===== src/rtl/mismatch_monitor.sv =====
// mismatch_monitor: compares ref/dut vectors per qualified sample, counts samples and errors, ends on stop or timeout
module mismatch_monitor #(
  parameter int WIDTH   = 1,
  parameter int CNT_W   = 32,
  parameter int TIMEOUT = 100000
) (
  input  logic             clk,
  input  logic             reset,
  input  logic             start,
  input  logic             stop,
  input  logic             sample_en,
  input  logic [WIDTH-1:0] ref_val,
  input  logic [WIDTH-1:0] dut_val,
  input  logic [WIDTH-1:0] care_mask,
  output logic             busy,
  output logic             done,
  output logic             timed_out,
  output logic             mismatch_pulse,
  output logic [CNT_W-1:0] samples,
  output logic [CNT_W-1:0] errors,
  output logic             first_err_valid,
  output logic [CNT_W-1:0] first_err_idx
);
  localparam logic [1:0] IDLE = 2'd0;
  localparam logic [1:0] RUN  = 2'd1;
  localparam logic [1:0] DONE = 2'd2;
  // one extra bit so the counter can step past TIMEOUT-1 on the exit edge
  localparam int CYC_W = $clog2(TIMEOUT) + 1;
  localparam logic [CYC_W-1:0] CYC_LAST = CYC_W'(TIMEOUT - 1);
  localparam logic [CNT_W-1:0] CNT_MAX = '1;
  logic [1:0] state;
  logic [CYC_W-1:0] cyc;
  logic take;
  logic miss;
  // sample qualification and masked compare
  always_comb begin
    take = state == RUN && sample_en;
    miss = take && |((ref_val ^ dut_val) & care_mask);
  end
  assign busy = state == RUN;
  assign done = state == DONE;
  // run control, saturating counters and first-error capture
  always_ff @(posedge clk)
    if (reset) begin
      state           <= IDLE;
      cyc             <= '0;
      timed_out       <= 1'b0;
      mismatch_pulse  <= 1'b0;
      samples         <= '0;
      errors          <= '0;
      first_err_valid <= 1'b0;
      first_err_idx   <= '0;
    end else if (state != RUN) begin
      mismatch_pulse <= 1'b0;
      if (start) begin
        state           <= RUN;
        cyc             <= '0;
        timed_out       <= 1'b0;
        samples         <= '0;
        errors          <= '0;
        first_err_valid <= 1'b0;
        first_err_idx   <= '0;
      end
    end else begin
      mismatch_pulse <= miss;
      cyc            <= cyc + 1'b1;
      if (stop)
        state <= DONE;
      else if (cyc == CYC_LAST) begin
        state     <= DONE;
        timed_out <= 1'b1;
      end
      if (take && samples != CNT_MAX)
        samples <= samples + 1'b1;
      if (miss && errors != CNT_MAX)
        errors <= errors + 1'b1;
      if (miss && !first_err_valid) begin
        first_err_valid <= 1'b1;
        first_err_idx   <= samples;
      end
    end
endmodule

===== config.mk =====
export PLATFORM = asap7
export DESIGN_NAME = mismatch_monitor
export DESIGN_NICKNAME = d
export VERILOG_FILES = /design/src/rtl/mismatch_monitor.sv
export SDC_FILE = /design/constraint.sdc
export NUM_CORES = 1
export LEC_CHECK = 0
export ABC_AREA = 1
export ABC_CLOCK_PERIOD_IN_PS = 490
export BUFFER_PORTS_ARGS = -buffer_cell BUFx2_ASAP7_75t_R
export CORE_MARGIN = 1
export CORE_UTILIZATION = 40
export CORNER = TC
export DETAILED_ROUTE_END_ITERATION = 6
export PLACE_DENSITY_LB_ADDON = 0.12
export RECOVER_POWER = 100
export REMOVE_ABC_BUFFERS = 1
export SLEW_MARGIN = 10
export SYNTH_ARGS = -nofsm -noshare
export SYNTH_HDL_FRONTEND = slang
export SYNTH_SLANG_ARGS = --single-unit

===== constraint.sdc =====
# times in ps, capacitances in fF
create_clock -name clk -period 490 [get_ports clk]
set_clock_uncertainty 10 [all_clocks]
set_input_delay 49 -clock clk [delete_from_list [all_inputs] [get_ports clk]]
set_output_delay 49 -clock clk [all_outputs]
set_load 2 [all_outputs]

# [Word level (Yosys, flattened, before mapping)]
# Index checks and enable logic that the tools add are counted.
[totals] ff_bits=119 input_bits=8 out_inout_bits=101 elab_cells=57
[classes] n_addsub=3 n_eq_ne=8 muxes=19 bitwise_logic=2 n_reduce_logical=17
[op_table] op="$mux W32" n=7
[op_table] op="$add A32 B1 Y32 const B" n=2
[op_table] op="$ne A32 B32 Y1 const B" n=2
[op_table] op="$mux W18" n=2
[op_table] op="$add A18 B1 Y18 const B" n=1
[op_table] op="$eq A18 B17 Y1 const B" n=1
[op_table] op="$mux W2" n=4
[op_table] op="$reduce_and A2 Y1" n=4
[op_table] op="$reduce_bool A2 Y1" n=4
[op_table] op="$mux W1" n=6
[op_table] op="$logic_and A1 B1 Y1" n=5
[op_table] op="$ne A2 B1 Y1 const B" n=2
[op_table] op="$reduce_and A3 Y1" n=1
[op_table] op="$reduce_bool A3 Y1" n=1
[op_table] op="$eq A2 B1 Y1 const B" n=1
[op_table] op="$eq A2 B2 Y1 const B" n=1
[op_table] op="$ne A2 B2 Y1 const B" n=1
[op_table] op="$reduce_or A2 Y1" n=1
[op_table] op="$and A1 B1 Y1" n=1
[op_table] op="$logic_not A1 Y1" n=1
[op_table] op="$xor A1 B1 Y1" n=1

# [Logic depth before layout (Yosys ltp)]
# Gate-level depths: netlist of run 1.
[depth] word_depth=6 depth_mapped=10 ltp_nobuf=9

# [Worst setup path after synthesis of run 1]
# OpenSTA, ideal clock, no wires.
[synth_timing] path_kind="reg2reg" from="register errors[8]" to="register errors[17]" setup_time_ps=21.5 t_arrival_ps=292.7 required_time_ps=458.5 setup_slack_ps=165.8 path_stages_with_launch=9 cell_sequence="DFFHQNx1 NOR2x1 NAND2x1 NOR2x1 NAND2x1 OAI21x1 INVx1 OAI21x1 AOI21x1"
[synth_via] elab_chain_cells=4
[synth_lines] element="start: declaration" line="20" source="output logic [CNT_W-1:0] errors,"
[synth_lines] element="start signal: assignment" line="76" source="errors <= errors + 1'b1;"
[synth_lines] element="branches (longest 4 deep; another with $add A32 B1 Y32)"
# Parallel ways; which one is timed is not known. The select of a mux whose other input is x is not followed.
# A chain may end at the register's enable or synchronous reset.

# [Worst setup path after layout of run 1]
[layout_timing] from="register errors[8]" to="register errors[25]"
# The elaborated chain is that of the path after synthesis.

==> results of run 1 <==
## power by group through the flow
stage | combinational (uW) | clock [uW] | sequential (uW)
after floorplan | 51.3 | 0 | 307
after global placement | 73.4 | 0 | 308
after detailed placement | 73.5 | 0 | 307
after CTS | 74.1 | 431 | 298
after global routing | 76.3 | 441 | 298
final | 72.1 | 427 | 298
## state kept, by name, indices dropped and copies added (netlist names)
name / flops
state: 2
errors: 32
samples: 32
mismatch_pulse: 1
cyc: 18
first_err_idx: 32
timed_out: 1
first_err_valid: 1
## metal layers
layer / share of wire (%) / global-route usage [%] / vias to the layer above / routed length, microns
M7: 0 / 0 / - / 0
M6: 0 / 0 / 0 / 0
M5: 2.2 / 2.01 / 0 / 61
M4: 6.2 / 2.35 / 73 / 172
M3: 45 / 17.1 / 360 / 1250
M2: 46 / 23.3 / 4752 / 1280
M1: - / - / 3458 / -
## final cells by class
class / instances / area [sq um] / share of cell area [%]
clock buffers: 28 / 6.71 / 4.96
clock inverters: 4 / 0.292 / 0.216
inverters: 136 / 5.98 / 4.42
multi-input cells: 718 / 74.7 / 55.3
flip-flops and latches: 119 / 34.7 / 25.7
well taps: 126 / 3.67 / 2.72
repair buffers: 123 / 9.13 / 6.75
## worst paths after layout
check               endpoint      start  slack [ps]
setup / recovery  errors[25]  errors[8]          40
hold / removal        cyc[2]      start           5
setup reg to reg  errors[25]  errors[8]          40
hold reg to reg    timed_out  timed_out          43
## through the flow
step / setup WS, ps / total power, uW / instance area [sq um]
2_1_floorplan: -256 / 358 / 116
3_3_place_gp: 70.0 / 381 / 128
3_5_place_dp: 66.3 / 381 / 128
4_1_cts: 57.2 / 804 / 136
5_1_grt: 20.3 / 816 / 135
6_report: 40.4 / 798 / 135
## cells by family after synthesis
group,Yosys count
and+or+nand+nor,489
DFF,119
buffers and inverters,181
xor gates and xnor gates,12
AOI/OAI and AO/OA,217
## cell usage after synthesis, drive strengths merged
| cell | n |
|---|---|
| BUF | 45 |
| AND3 | 18 |
| AO32 | 2 |
| OR3 | 2 |
| OR2 | 2 |
| AOI21 | 81 |
| DFFHQN | 119 |
| OA21 | 27 |
| NAND3 | 47 |
| NOR3 | 10 |
| AND2 | 18 |
| AOI22 | 5 |
| AO22 | 30 |
| NOR2 | 196 |
| AND4 | 13 |
| OAI21 | 50 |
| OAI22 | 1 |
| AND5 | 2 |
| OR4 | 4 |
| AO21 | 15 |
| NAND2 | 177 |
| OA211 | 4 |
| XOR2 | 12 |
| AOI211 | 2 |
| INV | 136 |
## worst min-delay path, stage by stage
cell     delay, ps
BUFx2           13
BUFx2           24
OAI21x1         11
AND4x1          17
## cells in the final DEF (no fill, tap or decap), types with 12 or more instances in the layout
master / synthesis / layout
NOR2x1: 192 / 193
NAND2x1: 172 / 174
INVx1: 135 / 134
DFFHQNx1: 119 / 119
BUFx2: 37 / 117
AOI21x1: 81 / 81
OAI21x1: 50 / 50
NAND3x1: 47 / 47
AO22x1: 30 / 30
OA21x2: 27 / 27
AND2x2: 18 / 18
AND3x1: 18 / 18
BUFx10: 0 / 18
AO21x1: 15 / 15
AND4x1: 13 / 13
XOR2x2: 12 / 12
==> run summary, run 1 <==
critical path endpoint category: register
critical path class: reg -> reg
post-DP HPWL: 2030 microns
Crit path required time: 543 ps
setup bufs post-CTS: 0
Yosys top cell by area: DFFHQNx1
largest family of logic cells by synthesized area: simple AND/OR/NAND/NOR gates
maximum VDD drop: 2350 uV
Final #Nets: 1123
Tcrit/Tclk final: 91.8%
status: finished clean
Syn Area/Cell: 0.117 sq um
Iteration-0 DRC Markers: 140
Cell Pwr Density: 5900 nW/um^2
Worst Hold Depth: 4
Post-Syn Area: 119 sq um
share of layout cells above drive strength 1: 20.0%
clock sinks: 119
Worst Hold Class: in -> reg
Fmax achieved: 2220 MHz
largest net degree at the start of global routing: 45
Compound-Gate Fraction of Synth Area: 21.2%
Least-Margin Pin Slew: 243 ps
number of global-route vias before repair: 8060
CTS Buf Count: 17
Final ANT Viol Nets: 0
CP max-delay cell: INVx1
port bufs: 108
# rows: 63
Area contributors post-synth: DFFHQNx1, NOR2x1, NAND2x1, AOI21x1, NAND3x1
Die Y: 19.2 microns
Crit. path cell count: 9
Cells after Synth: 1018
TritonRoute pass-1 iters: 3
CTS Buffer Depth: 2
Max-Cap Viols: 0
worst path bufs/invs: 2
Critical Path Max Stage Delay: 85 ps
crit path max fanout: 21
hold_ws: 5.15 ps
vias per cell: 6.89
full die area: 370 sq um
P_sw: 193 uW
GPL Wtd Cong: 0.584
Post-Route WL: 2760 microns
Seq pwr share: 37.4%
cells along the critical path: NOR2x1 > NAND2x1 > NOR2x1 > NAND2x1 > OAI21x1 > BUFx3 > INVx1 > OAI21x1 > AOI21x1
# DRC: 0
Net Sw Frac: 24.1%
post-synthesis sequential area ratio: 29.2%
xor/xnor share of the synthesized area: 1.62%
post-synthesis simple-gate area fraction: 40.2%
Setup TNS: 0 ps
Core Area: 292 sq um
cts hold-fix bufs: 3
Diodes inserted: 0
area share of fa/ha/maj cells after synthesis: 0%
final setup violation count: 0
Clk pwr share: 53.6%
grt total ovfl: 0
Final Hold Viols: 0
CTS tree: built
Setup crit start kind: register
RSZ-0062 raised after global routing: no
Reg clk slew, reported paths: 16 ps
routed len/inst: 2.20 microns
leakage: 0.116 uW
htree depth: 4
Clock Latency Late Sink: 85 ps
I/O Pins: 109
synth unique cells: 29
R2R depth: 9
clock root buffer master: BUFx4
cell count after placement: 1219
fillcell total: 1624
global-route usage over all layers: 9.17%
area grow syn2layout: 13.7%
cell-internal power: 605 uW
Non-Filler Instances: 1254
Synth top area share: 29.2%
crit path time final: 450 ps
Slew Limit Headroom: 24.2%
Gate power share: 9.0%
Die X: 19.2 microns
vias: 8643
Final Slew Violations: 0
data arrival time of the critical path: 503 ps
Layout Utilization: 46.3%
first-pass GRT wire length: 4260 microns
initial core utilization: 40.7%
CP delay by family, top: simple AND/OR/NAND/NOR gates
Synth Register Bits: 119
Post-CTS Resized: 0
number of synthesis warnings: 1
(Power assumes the default switching activity.)
==> inputs of run 2 (changes only) <==
--- a/config.mk
+++ b/config.mk
@@ -5,13 +5,13 @@
 export SDC_FILE = /design/constraint.sdc
 export NUM_CORES = 1
 export LEC_CHECK = 0
-export ABC_AREA = 1
 export ABC_CLOCK_PERIOD_IN_PS = 490
 export BUFFER_PORTS_ARGS = -buffer_cell BUFx2_ASAP7_75t_R
 export CORE_MARGIN = 1
 export CORE_UTILIZATION = 40
 export CORNER = TC
 export DETAILED_ROUTE_END_ITERATION = 6
+export HOLD_SLACK_MARGIN = 10.0
 export PLACE_DENSITY_LB_ADDON = 0.12
 export RECOVER_POWER = 100
 export REMOVE_ABC_BUFFERS = 1
==> run 2 against run 1 <==
- critical path depth is 3 lower
- global-route usage hardly changed
- first-iteration DRC count is 56% higher
- count of clock-buffer cells in the layout is 2 lower
- synthesized cell count is 27% lower
- non-clock buffer count is 1 higher
- die area is 19% lower
==> run summary, run 2 <==
Max-Cap Viols: 0 (unchanged)
TritonRoute pass-1 iters: 3 (unchanged)
Yosys top cell by area: DFFHQNx1
final setup violation count: 0 (unchanged)
# rows: 56 (-11%)
Reg clk slew, reported paths: 15 ps (about the same)
first-pass GRT wire length: 3600 microns (-15%)
top-count cell post-synth: INVx1
cts hold-fix bufs: 5 (+2)
most frequent cells in the layout: INVx1, DFFHQNx1, BUFx2
leakage: 0.0987 uW (-15%)
routed wl M4: 185 microns (+7.6%)
post-synthesis sequential area ratio: 36.9% (+7.8 points)
Top Registers: errors x32, first_err_idx x32, samples x32
number of global-route vias before repair: 7050 (-13%)
Final ANT Viol Nets: 0 (unchanged)
Layout Utilization: 47.0% (+0.76 points)
most common cell after layout, fill and taps aside: INVx1
initial core utilization: 40.7% (-0.058 points)
status: finished clean
I/O Pins: 109 (unchanged)
crit path time final: 442 ps (-7.17 ps)
cells along the critical path: OR4x1 > OR4x1 > OA31x2 > BUFx2 > OA21x2 > OA221x2
largest net degree at the start of global routing: 60 (+33%)
Post-Syn Area: 94.0 sq um (-21%)
area grow syn2layout: 15.7%
crit path max fanout: 32 (+52%)
M3 wire len: 1100 microns (-11%)
# DRC: 0 (unchanged)
Final Hold Viols: 0 (unchanged)
htree depth: 4 (unchanged)
setup bufs post-CTS: 0 (unchanged)
commonest cells in the netlist: INVx1, DFFHQNx1, AO32x1
CP max-delay cell: OA31x2
grt total ovfl: 0 (unchanged)
Critical Path Max Stage Delay: 78 ps (-8 ps)
Final #Nets: 844 (-25%)
Diodes inserted: 0 (unchanged)
data arrival time of the critical path: 509 ps (+7 ps)
Setup TNS: 0 ps (unchanged)
CTS Buffer Depth: 2 (unchanged)
maximum VDD drop: 2050 uV (-13%)
clock sinks: 119 (unchanged)
Core Area: 231 sq um (-21%)
Seq pwr share: 39.9% (+2.5 points)
clock root buffer master: BUFx4
post-DP HPWL: 1630 microns (-20%)
Setup crit start kind: register
Die X: 17.3 microns (-10%)
number of synthesis warnings: 1 (unchanged)
Clock Latency Late Sink: 84 ps (-2 ps)
critical path endpoint category: register
Synth top area share: 36.9% (+7.8 points)
Synth Register Bits: 119 (unchanged)
CTS Buf Count: 17 (unchanged)
Iteration-0 DRC Markers: 219 (+56%)
GPL Wtd Cong: 0.583 (-0.27%)
share of layout cells above drive strength 1: 29.7% (+9.7 points)
Least-Margin Pin Slew: 189 ps (-53.3 ps)
vias: 7605 (-12%)
synth unique cells: 38 (+31%)
P_sw: 161 uW (-16%)
ys flop type: DFFHQNx1
Final Slew Violations: 0 (unchanged)
port bufs: 108 (unchanged)
Post-Route WL: 2290 microns (-17%)
Async SR Flop Fraction: 0% (unchanged)
cell mode on critical path: OR4x1
Syn Area/Cell: 0.126 sq um (+8.2%)
Fmax achieved: 2260 MHz (+1.6%)
full die area: 300 sq um (-19%)
Die Y: 17.3 microns (-10%)
routed len/inst: 2.38 microns (+8.4%)
Cells after Synth: 743 (-27%)
Worst Hold Class: in -> reg
Cell Pwr Density: 6720 nW/um^2 (+14%)
CTS tree: built
RSZ-0062 raised after global routing: no
Tcrit/Tclk final: 90.3% (-1.5 points)
Clk pwr share: 53.6% (about the same)
Crit path required time: 557 ps (+14 ps)
wl on M2: 927 microns (-27%)
Net Sw Frac: 22.1% (-2.0 points)
cell-internal power: 569 uW (-5.9%)
vias per cell: 7.92 (+15%)
Gate power share: 6.5% (-2.5 points)
Post-CTS Resized: 0 (unchanged)
Area contributors post-synth: DFFHQNx1, AO32x1, INVx1, OR4x1, AOI221x1
Slew Limit Headroom: 40.9% (+17 points)
global-route usage over all layers: 9.13% (-0.039 points)
critical path class: reg -> reg
==> run 2: cell types whose count changed in the layout (fill, tap and decap cells not counted), moves of 32 or more <==
cell     before  now
NOR2x1      193   34
NAND2x1     174   22
AOI21x1      81   13
AO32x1        2   58
NAND3x1      47    1
OR4x1         4   50
OR3x1         2   34
==> run 2: power groups by stage <==
stage | Sequential, uW | Combinational (uW) | Clock [uW]
2_1_floorplan | 300 | 33.7 | 0
3_3_place_gp | 301 | 46.8 | 0
3_5_place_dp | 301 | 47.2 | 0
4_1_cts | 292 | 48.0 | 396
5_1_grt | 291 | 49.6 | 405
6_report | 292 | 47.4 | 392
==> run 2: worst max-delay path: cells and delay by family (launching register included) <==
family	cells	cell delay, ps
AO/OA/AOI/OAI	3	147
buffers and inverters	1	67
flip-flops	1	68
AND/OR/NAND/NOR	2	137
==> run 2: cell families after synthesis <==
group           synth area share (%)
simple gates                    24.6
compound gates                  27.4
buf+inv                         10.6
flops                           36.9
xor+xnor                       0.512
==> run 2: final cells by class <==
cell class / instances / area, sq um
multi-input combinational: 441 / 49.3
inverter: 133 / 5.83
clock buffer: 26 / 6.01
tap: 112 / 3.27
timing repair buffer: 124 / 9.21
clock inverter: 5 / 0.423
sequential: 119 / 34.7
fill: 1202 / 122
==> run 2: stage by stage <==
stage / std cells / total power [uW] / setup slack, ps / area [sq um] / hold slack [ps]
floorplan: 693 / 334 / 37.8 / 89.9 / 33.7
global placement: 924 / 347 / 75.3 / 102 / 51.8
detailed placement: 924 / 348 / 65.9 / 102 / 53.5
CTS: 960 / 736 / 61.9 / 109 / 11.8
global route: 960 / 746 / 31.2 / 109 / 12.2
finish: 960 / 731 / 47.6 / 109 / 14.1
==> run 2: path summary, 6_finish.rpt <==
path	to	cells after the start	slack [ps]	from
worst min register to register	samples[11]	1	53	samples[11]
worst min-delay path	errors[29]	3	14	reset
worst max-delay path	samples[8]	6	48	samples[5]
worst max register to register	samples[8]	6	48	samples[5]
==> run 2: metal layers <==
layer	up-vias	part of all wire (%)	track usage [%]
M1	2913	-	-
M2	4119	41	21.9
M3	474	48	18.0
M4	99	8.1	2.36
M5	0	3.1	2.32
M6	0	0	0
M7	-	0	0
